--- src/rtl/key_event_pkg.sv ---
// Shared types for the key event scheduler: per-key FSM states and the queued event record.
// Latency: none (types and helpers only).
// Backpressure: n/a. Optional field: KEY_RELEASE_EVENT_EN adds the release flag to key_event_t.
package key_event_pkg;

  // Widest key index an event can carry (supports up to 256 keys).
  localparam int unsigned KEY_IDX_W = 8;

  typedef enum logic [1:0] {
    IDLE   = 2'd0,
    DELAY  = 2'd1,
    REPEAT = 2'd2,
    HELD   = 2'd3
  } key_state_t;

  typedef struct packed {
    logic [KEY_IDX_W-1:0] key;
    logic                 rpt;
`ifdef KEY_RELEASE_EVENT_EN
    logic                 rel;
`endif
  } key_event_t;

  function automatic int max_i(input int a, input int b);
    return (a > b) ? a : b;
  endfunction

endpackage

--- src/rtl/key_event_fifo.sv ---
// First-word-fall-through event queue; state changes on the falling clock edge.
// Latency: a push at edge N is visible at the head right after edge N.
// Backpressure: pop on pop_i when non-empty; push into a full queue without a pop is dropped and flagged.
module key_event_fifo
  import key_event_pkg::*;
#(
  parameter int DEPTH = 4
) (
  input  logic       clk_i,
  input  logic       rst_i,
  input  logic       push_i,
  input  key_event_t data_i,
  input  logic       pop_i,
  output logic       valid_o,
  output key_event_t data_o,
  output logic       overflow_o
);

  localparam int AW = $clog2(DEPTH);
  localparam int CW = AW + 1;

  key_event_t    mem_q [DEPTH];
  logic [AW-1:0] rd_q, rd_d, wr_q, wr_d;
  logic [CW-1:0] cnt_q, cnt_d;
  logic          ovf_q, ovf_d;
  logic          full, empty, do_push, do_pop;

  // Decide pop/push/drop; a pop frees the slot a same-cycle push needs when full.
  always_comb begin
    empty   = (cnt_q == '0);
    full    = (cnt_q == CW'(DEPTH));
    do_pop  = pop_i & ~empty;
    do_push = push_i & (~full | do_pop);
    ovf_d   = push_i & ~do_push;
    rd_d    = do_pop  ? rd_q + AW'(1) : rd_q;
    wr_d    = do_push ? wr_q + AW'(1) : wr_q;
    cnt_d   = cnt_q;
    case ({do_push, do_pop})
      2'b10:   cnt_d = cnt_q + CW'(1);
      2'b01:   cnt_d = cnt_q - CW'(1);
      default: cnt_d = cnt_q;
    endcase
  end

  // Pointer, occupancy and storage update; storage is cleared so the head reads zero after reset.
  always_ff @(negedge clk_i) begin
    if (rst_i) begin
      rd_q  <= '0;
      wr_q  <= '0;
      cnt_q <= '0;
      ovf_q <= 1'b0;
      for (int k = 0; k < DEPTH; k++) mem_q[k] <= '0;
    end else begin
      rd_q  <= rd_d;
      wr_q  <= wr_d;
      cnt_q <= cnt_d;
      ovf_q <= ovf_d;
      if (do_push) mem_q[wr_q] <= data_i;
    end
  end

  assign valid_o    = ~empty;
  assign data_o     = mem_q[rd_q];
  assign overflow_o = ovf_q;

endmodule

--- src/rtl/key_event_scheduler.sv ---
// Scans NUM_KEYS debounced keys one per cycle, emitting press/auto-repeat events into a FWFT queue.
// Latency: an event pushed at falling edge N is at the queue head right after edge N.
// Backpressure: o_Valid/i_Ready handshake; events arriving at a full queue are dropped with o_Overflow.
// Optional: KEY_RELEASE_EVENT_EN adds o_Release and pushes an event when a held key is let go.
module key_event_scheduler
  import key_event_pkg::*;
#(
  parameter int NUM_KEYS      = 8,
  parameter int REPEAT_DELAY  = 50,
  parameter int REPEAT_PERIOD = 10,
  parameter int FIFO_DEPTH    = 4
) (
  input  logic                        i_Clk,
  input  logic                        i_Rst,
  input  logic [NUM_KEYS-1:0]         i_Keys,
  output logic                        o_Valid,
  input  logic                        i_Ready,
  output logic [$clog2(NUM_KEYS)-1:0] o_Key,
  output logic                        o_Repeat,
  output logic                        o_Overflow
`ifdef KEY_RELEASE_EVENT_EN
  ,
  output logic                        o_Release
`endif
);

  localparam int KW = $clog2(NUM_KEYS);
  localparam int CW = $clog2(max_i(REPEAT_DELAY, REPEAT_PERIOD) + 1);
  localparam logic [CW-1:0] DELAY_LAST  = CW'((REPEAT_DELAY > 0) ? REPEAT_DELAY - 1 : 0);
  localparam logic [CW-1:0] PERIOD_LAST = CW'(REPEAT_PERIOD - 1);
  localparam logic [KW-1:0] PTR_LAST    = KW'(NUM_KEYS - 1);

  logic [KW-1:0]       ptr_q, ptr_d;
  key_state_t          st_q  [NUM_KEYS];
  logic [CW-1:0]       cnt_q [NUM_KEYS];
  logic [NUM_KEYS-1:0] prev_q;

  key_state_t    cur_st, st_d;
  logic [CW-1:0] cur_cnt, cnt_d;
  logic          lvl, fell, push, push_rpt, pop;
  key_event_t    push_ev, head_ev;

  // Next state for the scanned key only; outside IDLE the previous level is always 1,
  // so a falling level is the release condition.
  always_comb begin
    lvl      = i_Keys[ptr_q];
    cur_st   = st_q[ptr_q];
    cur_cnt  = cnt_q[ptr_q];
    fell     = prev_q[ptr_q] & ~lvl;
    ptr_d    = (ptr_q == PTR_LAST) ? '0 : ptr_q + KW'(1);
    st_d     = cur_st;
    cnt_d    = cur_cnt;
    push     = 1'b0;
    push_rpt = 1'b0;
    case (cur_st)
      IDLE: begin
        if (lvl) begin
          push  = 1'b1;
          cnt_d = '0;
          st_d  = (REPEAT_DELAY == 0) ? HELD : DELAY;
        end
      end
      DELAY: begin
        if (fell) begin
          st_d = IDLE;
        end else if (cur_cnt == DELAY_LAST) begin
          push     = 1'b1;
          push_rpt = 1'b1;
          cnt_d    = '0;
          st_d     = REPEAT;
        end else begin
          cnt_d = cur_cnt + CW'(1);
        end
      end
      REPEAT: begin
        if (fell) begin
          st_d = IDLE;
        end else if (cur_cnt == PERIOD_LAST) begin
          push     = 1'b1;
          push_rpt = 1'b1;
          cnt_d    = '0;
        end else begin
          cnt_d = cur_cnt + CW'(1);
        end
      end
      HELD: begin
        if (fell) st_d = IDLE;
      end
      default: st_d = IDLE;
    endcase
    push_ev     = '0;
    push_ev.key = KEY_IDX_W'(ptr_q);
    push_ev.rpt = push_rpt;
`ifdef KEY_RELEASE_EVENT_EN
    if (fell && (cur_st != IDLE)) begin
      push        = 1'b1;
      push_ev.rel = 1'b1;
    end
`endif
    pop = o_Valid & i_Ready;
  end

  // Scan pointer and the scanned key's state, counter and last level.
  always_ff @(negedge i_Clk) begin
    if (i_Rst) begin
      ptr_q  <= '0;
      prev_q <= '0;
      for (int k = 0; k < NUM_KEYS; k++) begin
        st_q[k]  <= IDLE;
        cnt_q[k] <= '0;
      end
    end else begin
      ptr_q          <= ptr_d;
      st_q[ptr_q]    <= st_d;
      cnt_q[ptr_q]   <= cnt_d;
      prev_q[ptr_q]  <= lvl;
    end
  end

  key_event_fifo #(
    .DEPTH(FIFO_DEPTH)
  ) u_fifo (
    .clk_i     (i_Clk),
    .rst_i     (i_Rst),
    .push_i    (push),
    .data_i    (push_ev),
    .pop_i     (pop),
    .valid_o   (o_Valid),
    .data_o    (head_ev),
    .overflow_o(o_Overflow)
  );

  assign o_Key    = KW'(head_ev.key);
  assign o_Repeat = head_ev.rpt;
`ifdef KEY_RELEASE_EVENT_EN
  assign o_Release = head_ev.rel;
`endif

endmodule

--- config.mk ---
export PLATFORM = ihp-sg13g2
export DESIGN_NAME = key_event_scheduler
export DESIGN_NICKNAME = d
export VERILOG_FILES = /design/src/rtl/key_event_pkg.sv /design/src/rtl/key_event_fifo.sv /design/src/rtl/key_event_scheduler.sv
export SDC_FILE = /design/constraint.sdc
export NUM_CORES = 1
export LEC_CHECK = 0
export BUFFER_PORTS_ARGS = -buffer_cell sg13g2_buf_4
export CORE_MARGIN = 24
export CORE_UTILIZATION = 56
export CTS_BUF_LIST = sg13g2_buf_4 sg13g2_buf_8
export DETAILED_ROUTE_END_ITERATION = 6
export GPL_TIMING_DRIVEN = 0
export PLACE_DENSITY = 0.79
export RECOVER_POWER = 50
export SYNTH_ARGS = -nofsm -noshare
export SYNTH_HDL_FRONTEND = slang
export SYNTH_SLANG_ARGS = --single-unit
--- constraint.sdc ---
create_clock -name i_Clk -period 5.25 [get_ports i_Clk]
set_input_delay 0.2625 -clock i_Clk [delete_from_list [all_inputs] [get_ports i_Clk]]
set_output_delay 0.2625 -clock i_Clk [all_outputs]
set_load 0.005 [all_outputs]
* Word-level counts from Yosys, hierarchy flattened
Memory sizes are Yosys's and may differ from the RTL's. A register that Yosys moved wholly into a read port is not among the register bits.
Index checks and enable logic that the tools add are counted.
** Cells by class
- Shifts and indexed selects :: 0
- Bitwise gates (word level) :: 10
- Divide/modulo/power cells :: 0
- Order comparisons :: 2
- $add $sub $neg :: 6
- Reductions and logical operators :: 9
- Eq/ne operators :: 9
- Multiplexer cells :: 45
- $mul :: 0
** Operators by type and width (count)
- $mux 6 :: 6
- $pmux 6 s3 :: 1
- $mux 1 :: 17
- $mux 2 :: 8
- $mux 3 :: 4
- $bwmux 8 :: 1
- $add 3x1->3 const B :: 2
- $add 6x1->6 const B :: 1
- $bmux 1 s3 :: 2
- $eq 2x2->1 const B :: 3
- $eq 3x3->1 const B :: 2
- $eq 6x4->1 const B :: 1
- $eq 6x6->1 const B :: 1
- $pmux 2 s3 :: 1
- $pmux 3 s2 :: 1
- $reduce_or 2->1 :: 3
- $reduce_or 6->1 :: 1
- $and 1x1->1 :: 5
- $add 2x1->2 const B :: 2
- $eq 2x1->1 const B :: 2
- $lt 3x4->1 const B :: 1
- $mux 4 :: 1
- $not 1->1 :: 4
- $reduce_or 4->1 :: 1
- 10 further kinds :: 10
** Storage, ports and cells
- Memories kept :: 3
- Flip-flop bits (word level) :: 19
- Memory bits (read-only) :: 0
- Bits in latches :: 0
- Bits in writable memories :: 80
- Input port bits :: 11
- Word-level logic and storage cells :: 90
** Memories
- cnt_q :: words 8, bits a word 6, rd ports 1, clocked after memory_dff 1, write ports 8, RTL line key_event_scheduler.sv:35 : logic [CW-1:0] cnt_q [NUM_KEYS];
- st_q :: words 8, bits a word 2, rd ports 1, clocked after memory_dff 1, write ports 8, RTL line key_event_scheduler.sv:34 : key_state_t st_q [NUM_KEYS];
- u_fifo.mem_q :: words 4, bits a word 4, rd ports 1, clocked after memory_dff 1, write ports 4, RTL line key_event_fifo.sv:22 : key_event_t mem_q [DEPTH];

* Longest topological paths before layout
Gate-level depths: netlist of run 1.
- Depth after elaboration :: 12
- Mapped depth :: 14
- Gate-level depth less buffers :: 8

* Modules after synthesis
A second synthesis of run 1 with hierarchy kept.
** Unflattened totals
- Cell total of the unflattened synthesis :: 697
- Area, all modules :: 12051.0 sq um
** By module, submodules not included
- key_event_scheduler :: cells an instance 464, area an instance 7783.5 sq um, instances 1, seq. area each 3674.2 sq um
- key_event_fifo :: cells an instance 233, area an instance 4267.5 sq um, instances 1, seq. area each 2253.5 sq um

==> results of run 1 <==
## area by class of cell
type	count	share of cell area
buffer	61	0.0509
clock buffer	17	0.0306
clock inverter	112	0.0477
inverter	12	0.00511
multi-input combinational	472	0.385
sequential	101	0.387
tie	101	0.0573
timing repair buffer	50	0.0369
## routing by layer
metal	vias up	routed length [um]	share of wire
Metal4	21	2190	0.089
Metal5	-	170	0.0069
Metal2	2556	11700	0.48
Metal3	328	10500	0.43
Metal1	2809	-	-
## state kept, by name, indices dropped and copies added (netlist names), named ones only
signal,flops
u_fifo.cnt_q,3
u_fifo.mem_q,16
prev_q,8
u_fifo.overflow_o,1
u_fifo.wr_q,2
st_q,16
u_fifo.rd_q,2
cnt_q,48
ptr_q,3
## cells in the mapped netlist
cell type | instances | area (um^2)
or3_1 | 10 | 127
buf_1 | 44 | 319
or2_1 | 8 | 72.6
nor4_2 | 3 | 65.3
nand4_1 | 3 | 32.7
nand2_1 | 56 | 406
a221oi_1 | 21 | 305
and3_1 | 5 | 63.5
dfrbpq_1 | 101 | 4950
inv_1 | 13 | 70.8
buf_2 | 8 | 72.6
nor3_1 | 27 | 245
a21oi_1 | 59 | 535
tiehi | 1 | 7.26
buf_4 | 2 | 29.0
and2_1 | 20 | 181
nand3b_1 | 3 | 38.1
buf_16 | 3 | 136
xnor2_1 | 4 | 58.1
nor2_2 | 2 | 21.8
nand2b_1 | 3 | 27.2
nand3_1 | 18 | 163
and4_1 | 3 | 43.5
mux2_1 | 43 | 780
o21ai_1 | 54 | 490
mux4_1 | 4 | 152
a22oi_1 | 16 | 174
nor2b_1 | 23 | 209
a21oi_2 | 1 | 14.5
nor3_2 | 1 | 16.3
a21o_1 | 11 | 140
nor4_1 | 3 | 32.7
xor2_1 | 2 | 29.0
buf_8 | 4 | 94.3
nor2_1 | 69 | 501
## worst max-delay path: cells and delay by family
family | cells | cell delay (ns)
buffers and inverters | 5 | 0.79
AOI/OAI and AO/OA | 4 | 0.64
muxes | 2 | 0.37
and+or+nand+nor | 2 | 0.26
## power by group through the flow
stage               logic, W  registers (W)  clock network (W)
finish              0.000241        0.00110           0.000620
global route        0.000262        0.00110           0.000683
CTS                 0.000237        0.00110           0.000615
detailed placement  0.000236        0.00111          0.0000828
global placement    0.000221        0.00111          0.0000828
floorplan           0.000169        0.00110          0.0000828
## cells by family after synthesis
logic type,Yosys count,share of synthesized area
buffers and inverters,74,0.0681
other,1,0.000685
XOR/XNOR,6,0.00822
flip-flops,101,0.467
AND/OR/NAND/NOR,257,0.212
multiplexers,47,0.0880
AO/OA/AOI/OAI,162,0.156
## per-stage QoR
step | std cells | setup WS [ns] | total power [W]
final | 926 | 0.516 | 0.00196
after global routing | 926 | 0.397 | 0.00204
after CTS | 926 | 0.629 | 0.00195
after detailed placement | 798 | 0.294 | 0.00143
after global placement | 763 | 0.494 | 0.00141
after floorplan | 748 | 0.877 | 0.00135
## worst min path at each step
stage,to,slack [ns]
after global routing,cnt_q[3][2],0.31
after floorplan,prev_q[0],0.28
after global placement,cnt_q[3][2],0.29
after detailed placement,cnt_q[3][2],0.29
final,cnt_q[3][2],0.30
after CTS,cnt_q[3][2],0.30
==> flow_metrics.tcl, run 1 <==
set metrics [dict create \
    rsz0062_at_grt "no" \
    hp-class "flip-flop to flip-flop" \
    multi_input_comb_area_um2 4920 \
    post_dp_cell_area_um2 11800 \
    critical_path.max_stage_delay_ns 0.24 \
    drive_gt1_frac 0.0518 \
    dr.pass1.iters 4 \
    vias 5714 \
    whs_path_depth 2 \
    cts_hold_buf 0 \
    num_rows 35 \
    holdWs_ns 0.301 \
    die_h_um 186 \
    crit_fanout 8 \
    synth_cell_types 35 \
    hold_viol_final 0 \
    tap_cells 0 \
    grt-busiest-layer "Metal2" \
    status "finished with violations" \
    gr-usage-metal2 0.238 \
    grt_max_degree 17 \
    drv_fanout 1 \
    die_w_um 186 \
    port_buffers 15 \
    seq_area_frac_synth 0.467 \
    rr_worst_depth 16 \
    ys_warn_count 1 \
    path_cells "dlygate4sd2_1 > nor2b_1 > mux2_1 > a221oi_1 > o21ai_1 > buf_1 > and4_1 > a221oi_1 > buf_2 > buf_4 > buf_1 > mux2_1 > o21ai_1" \
    cts.sinks 101 \
    dieArea_um2 34400 \
    routed_wl_mm 24.5 \
    cp-startpoint "i_Keys[1]" \
    stdcell_area_um2 12800 \
    intPower_w 0.00148 \
    start_kind "primary input" \
    failed_checks "fanout limit" \
    peakVddDrop_v 0.00198 \
    drc 0 \
    vias_per_cell 6.17 \
    cts_buffers 17 \
    cts_setup_buffers 0 \
    cts_htree_levels 4 \
    max_cap_viol_count 0 \
    p_switching_w 0.000480 \
    worst_pin_slew_ns 0.427 \
    avgSynthCellArea_um2 16.4 \
    mostFrequentLayoutCell "inv_1" \
    powerDensity_nw_per_um2 153 \
    synthCells 648 \
    ctsResizeCount 0 \
    register_area_um2 4950 \
    ant_nets 0 \
    gp_congestion 0.516 \
    power_frac_clock 0.316 \
    slowest_stage "a221oi_1" \
    nets 928 \
    drt_iter0_markers 365 \
    fin_skew_ns 0.0147 \
    hp-start "cnt_q[3][2]" \
    grt_antenna_before_repair 0 \
    regToRegStartpoint "ptr_q[1]" \
    syn_to_final_growth_pct 20.6 \
    n_fill_cell 890 \
    overflow 0 \
    grt_pass1_vias 5431 \
    track_usage 0.0974 \
    endpoint "u_fifo.cnt_q[1]" \
    path_class "primary input to flip-flop" \
    p_seq_frac 0.561 \
    cts_buffer_depth 2 \
    p_leak_nw 396 \
    ios 17 \
    clock_latency_ns 0.34 \
    crit_required_ns 2.83 \
    avgRoutedWirePerCell_um 26.5 \
    syn_area_um2 10600 \
    final.setup.tns_ns 0 \
    cts_tree "built" \
    cts_root_buf "buf_4" \
    reg2reg_slack_ns 2.14 \
    arrival_ns 2.31 \
    ys_ff_latch 101 \
    final_util 0.704 \
    initial_core_util 0.584 \
    core_region_area_um2 18200 \
    setup_viol 0 \
    use_metal3 0.153 \
    drv_slew 0 \
    relSlewSlack 0.830 \
    comb_power_share 0.123 \
    endpoint_kind "flip-flop" \
    switching_share 0.245 \
    antenna_cells 0 \
    grt_pass1_wl_mm 37.6 \
    r2r_end "u_fifo.cnt_q[1]" \
    clk_pin_slew_worst_paths_ns 0.03 \
    use_metal4 0.00865 \
    hpwlAfterDp_mm 18.3 \
    final_cell_mix "inv_1 (124), dfrbpq_1 (101), tiehi (101)" \
]
No activity file was read; power rests on OpenSTA's default activity.
==> inputs of run 2 (changes only) <==
--- a/config.mk
+++ b/config.mk
@@ -13,6 +13,7 @@
 export GPL_TIMING_DRIVEN = 0
 export PLACE_DENSITY = 0.79
 export RECOVER_POWER = 50
+export REMOVE_ABC_BUFFERS = 1
 export SYNTH_ARGS = -nofsm -noshare
 export SYNTH_HDL_FRONTEND = slang
 export SYNTH_SLANG_ARGS = --single-unit
==> flow_metrics.tcl, run 2 (synthesis gave the netlist of run 1 again) <==
set metrics [dict create \
    core_region_area_um2 18200 \
    fin_skew_ns 0.0207 \
    post_dp_cell_area_um2 11300 \
    wl_metal3_mm 9.23 \
    relSlewSlack 0.757 \
    ctsResizeCount 0 \
    hp-start "cnt_q[1][2]" \
    whs_path_depth 2 \
    dieArea_um2 34400 \
    stdcell_count 881 \
    cts_buffer_depth 2 \
    routed_wl_mm 22.8 \
    antenna_cells 0 \
    vias_per_cell 6.29 \
    gp_congestion 0.492 \
    drt_iter0_markers 489 \
    nets 883 \
    whs_endpoint "cnt_q[1][2]" \
    stdcell_area_um2 12300 \
    regToRegStartpoint "ptr_q[2]" \
    initial_core_util 0.584 \
    dp_slack_ns 0.138 \
    cts.sinks 101 \
    peakVddDrop_v 0.00385 \
    grt_antenna_before_repair 0 \
    n_fill_cell 921 \
    setup_slack_ns 0.270 \
    cts_setup_buffers 0 \
    placedCellCount 753 \
    routed-wl-metal4_mm 2.33 \
    vias 5545 \
    largest_reg_flops 48 \
    clk_pin_slew_worst_paths_ns 0.03 \
    cts_buffers 17 \
    drive_gt1_frac 0.0352 \
    mostFrequentLayoutCell "inv_1" \
    die_w_um 186 \
    top_regs "cnt_q x48, st_q x16, u_fifo.mem_q x16" \
    port_buffers 16 \
    status "finished with violations" \
    final.setup.tns_ns 0 \
    die_h_um 186 \
    hp-class "flip-flop to flip-flop" \
    r2r_end "u_fifo.mem_q[1][3]" \
    cts_htree_levels 4 \
    start_kind "primary input" \
    hpwlAfterDp_mm 17.0 \
    tap_cells 0 \
    cts_tree "built" \
    register_area_um2 4950 \
    setup_viol 0 \
    track_usage 0.0918 \
    grt_pass1_vias 5321 \
    failed_checks "fanout limit" \
    reg2reg_slack_ns 2.20 \
    power_w 0.00193 \
    worst_pin_slew_ns 0.609 \
    rsz0062_at_grt "no" \
    hold_viol_final 0 \
    clock_latency_ns 0.34 \
    num_rows 35 \
    drv_slew 0 \
    grt_max_degree 17 \
    overflow 0 \
    rr_worst_depth 14 \
    p_leak_nw 417 \
    max_cap_viol_count 0 \
    drv_fanout 1 \
    drc 0 \
    cts_root_buf "buf_4" \
    multi_input_comb_area_um2 4920 \
    syn_to_final_growth_pct 15.6 \
    arrival_ns 2.57 \
    grt_pass1_wl_mm 36.0 \
    cts_hold_buf 0 \
    crit_fanout 8 \
    powerDensity_nw_per_um2 158 \
    wl_metal2_mm 11.2 \
    final_cell_mix "inv_1 (124), dfrbpq_1 (101), tiehi (101)" \
    avgRoutedWirePerCell_um 25.9 \
    dr.pass1.iters 5 \
    top_register "cnt_q" \
    crit_required_ns 2.84 \
    path_class "primary input to flip-flop" \
    endpoint_kind "flip-flop" \
    ios 17 \
    ant_nets 0 \
]
run 2: cell count changes in the layout (fill, tap and decap cells not counted), sizes merged:
| cell | before | now |
|---|---|---|
| buf | 121 | 76 |
run 2: area by class of cell:
class	count	area share
Clock buffer	17	0.0320
Clock inverter	112	0.0498
Inverter	12	0.00533
Multi-Input combinational cell	472	0.402
Sequential cell	101	0.404
Tie cell	101	0.0598
Timing Repair Buffer	66	0.0474
run 2: power breakdown:
| part | total (W) | internal [W] | switching (W) |
|---|---|---|---|
| combinational | 0.000213 | 0.0000775 | 0.000135 |
| clock | 0.000615 | 0.000297 | 0.000318 |
| sequential | 0.00110 | 0.00109 | 0.0000162 |
| total | 0.00193 | 0.00146 | 0.000469 |
run 2: worst max-delay path, cell delays in order:
cell	delay, ns
dlygate4sd2_1	0.19
mux2_1	0.11
mux2_1	0.16
a221oi_1	0.29
o21ai_1	0.23
buf_1	0.20
and4_1	0.17
a221oi_1	0.19
buf_1	0.22
buf_1	0.22
or2_1	0.15
mux2_1	0.16
run 2: metal layers:
layer,global-route usage,vias to the layer above,part of all wire
Metal1,-,2714,-
Metal2,0.237,2503,0.49
Metal3,0.132,315,0.40
Metal4,0.0115,13,0.10
Metal5,0,-,0.0039
run 2: how the worst max path moves through the flow:
stage,startpoint,slack (ns),to
6_report,i_Keys[3],0.27,u_fifo.mem_q[1][3]
2_1_floorplan,i_Keys[2],0.27,u_fifo.mem_q[2][2]
3_5_place_dp,i_Keys[3],0.14,u_fifo.mem_q[1][3]
4_1_cts,i_Keys[3],0.48,u_fifo.cnt_q[1]
5_1_grt,i_Keys[3],0.17,u_fifo.mem_q[1][3]
3_3_place_gp,i_Keys[2],-0.47,u_fifo.mem_q[2][1]
run 2: metrics by stage:
stage	hold slack [ns]	util
after detailed placement	0.294	0.621
after CTS	0.300	0.675
after global routing	0.314	0.675
final	0.299	0.675
after floorplan	0.269	-
after global placement	0.289	0.601
==> inputs of run 3 (changes only) <==
--- a/config.mk
+++ b/config.mk
@@ -7,11 +7,11 @@
 export LEC_CHECK = 0
 export BUFFER_PORTS_ARGS = -buffer_cell sg13g2_buf_4
 export CORE_MARGIN = 24
-export CORE_UTILIZATION = 56
+export CORE_UTILIZATION = 55
 export CTS_BUF_LIST = sg13g2_buf_4 sg13g2_buf_8
 export DETAILED_ROUTE_END_ITERATION = 6
 export GPL_TIMING_DRIVEN = 0
-export PLACE_DENSITY = 0.79
+export PLACE_DENSITY = 0.78
 export RECOVER_POWER = 50
 export REMOVE_ABC_BUFFERS = 1
 export SYNTH_ARGS = -nofsm -noshare
==> flow_metrics.tcl, run 3 (synthesis gave the netlist of run 1 again) <==
set metrics [dict create \
    track_usage 0.0926 \
    nets 886 \
    top_regs "cnt_q x48, st_q x16, u_fifo.mem_q x16" \
    ios 17 \
    avgRoutedWirePerCell_um 26.5 \
    max_cap_viol_count 0 \
    holdWs_ns 0.301 \
    cts_buffers 17 \
    dp_slack_ns 0.136 \
    path_class "primary input to flip-flop" \
    cts_tree "built" \
    grt_pass1_wl_mm 36.6 \
    drt_iter0_markers 432 \
    port_buffers 16 \
    cts.sinks 101 \
    peakVddDrop_v 0.00300 \
    core_region_area_um2 18900 \
    cp-startpoint "i_Keys[7]" \
    post_dp_cell_area_um2 11300 \
    reg2reg_slack_ns 2.09 \
    grt_max_degree 17 \
    overflow 0 \
    cts_hold_buf 0 \
    status "finished with violations" \
    cts_setup_buffers 0 \
    setup_slack_ns 0.212 \
    powerDensity_nw_per_um2 157 \
    cts_root_buf "buf_8" \
    gp_congestion 0.492 \
    power_w 0.00193 \
    rsz0062_at_grt "no" \
    drc 0 \
    vias 5559 \
    p_leak_nw 457 \
    fin_skew_ns 0.0162 \
    start_kind "primary input" \
    final_cell_mix "inv_1 (124), dfrbpq_1 (101), tiehi (101)" \
    crit_fanout 8 \
    arrival_ns 2.53 \
    grt_pass1_vias 5328 \
    routed_wl_mm 23.4 \
    top_register "cnt_q" \
    stdcell_area_um2 12300 \
    failed_checks "fanout limit" \
    die_h_um 187 \
    num_rows 36 \
    worst_pin_slew_ns 0.585 \
    largest_reg_flops 48 \
    regToRegStartpoint "ptr_q[2]" \
    drv_slew 0 \
    r2r_end "u_fifo.cnt_q[1]" \
    dieArea_um2 34900 \
    crit_required_ns 2.75 \
    ctsResizeCount 0 \
    cts_buffer_depth 2 \
    initial_core_util 0.562 \
    clock_latency_ns 0.27 \
    endpoint "u_fifo.cnt_q[1]" \
    dr.pass1.iters 5 \
    relSlewSlack 0.767 \
    vias_per_cell 6.29 \
    mostFrequentLayoutCell "inv_1" \
    cts_htree_levels 4 \
    hpwlAfterDp_mm 17.2 \
    setup_viol 0 \
    die_w_um 187 \
    antenna_cells 0 \
    rr_worst_depth 14 \
    endpoint_kind "flip-flop" \
    hp-class "flip-flop to flip-flop" \
    hold_viol_final 0 \
    tap_cells 0 \
    drive_gt1_frac 0.0362 \
    clk_pin_slew_worst_paths_ns 0.03 \
    syn_to_final_growth_pct 15.9 \
    grt_antenna_before_repair 0 \
    drv_fanout 1 \
    ant_nets 0 \
]
[run 3: changes by cell type in the layout (fill, tap and decap cells not counted)]
cell / delta
buf_1: +2
buf_8: +1
[run 3: worst max-delay path, stage by stage]
cell and delay (ns):
dlygate4sd2_1 0.21, mux2_1 0.12, mux2_1 0.13, a221oi_1 0.24
o21ai_1 0.23, buf_1 0.21, and4_1 0.17, a221oi_1 0.21
buf_1 0.23, buf_1 0.23, mux2_1 0.20, o21ai_1 0.10
[run 3: where the power goes]
| group | internal, W | total [W] | switching, W |
|---|---|---|---|
| logic | 0.0000784 | 0.000214 | 0.000135 |
| registers | 0.00109 | 0.00110 | 0.0000162 |
| clock network | 0.000303 | 0.000617 | 0.000313 |
| total | 0.00147 | 0.00193 | 0.000465 |
[run 3: worst min-delay path by stage]
stage	start	endpoint	slack, ns	depth (start not counted)
3_3_place_gp	st_q[4][1]	st_q[4][1]	0.29	2
5_1_grt	prev_q[1]	prev_q[1]	0.32	2
6_report	prev_q[4]	prev_q[4]	0.30	2
2_1_floorplan	cnt_q[3][2]	cnt_q[3][2]	0.27	2
3_5_place_dp	prev_q[1]	prev_q[1]	0.29	2
4_1_cts	prev_q[1]	prev_q[1]	0.30	2
[run 3: area by class of cell]
cell class                      instances  area (um^2)
Fill cell                             994         6590
Sequential cell                       101         4950
Multi-Input combinational cell        472         4920
Tie cell                              101          733
Clock inverter                        112          610
Timing Repair Buffer                   69          610
Clock buffer                           17          401
Inverter                               12         65.3
[run 3: layer usage]
| layer | up-vias | wire (um) | GRT usage |
|---|---|---|---|
| Metal1 | 2711 | - | - |
| Metal2 | 2540 | 12000 | 0.245 |
| Metal3 | 295 | 9530 | 0.135 |
| Metal4 | 13 | 1840 | 0.00326 |
| Metal5 | - | 87 | 0 |
[run 3: through the flow]
stage | TNS, ns | std cells | utilization
CTS | 0 | 884 | 0.651
detailed placement | 0 | 756 | 0.598
finish | 0 | 884 | 0.651
floorplan | 0 | 687 | -
global placement | -5.25 | 703 | 0.578
global route | 0 | 884 | 0.651
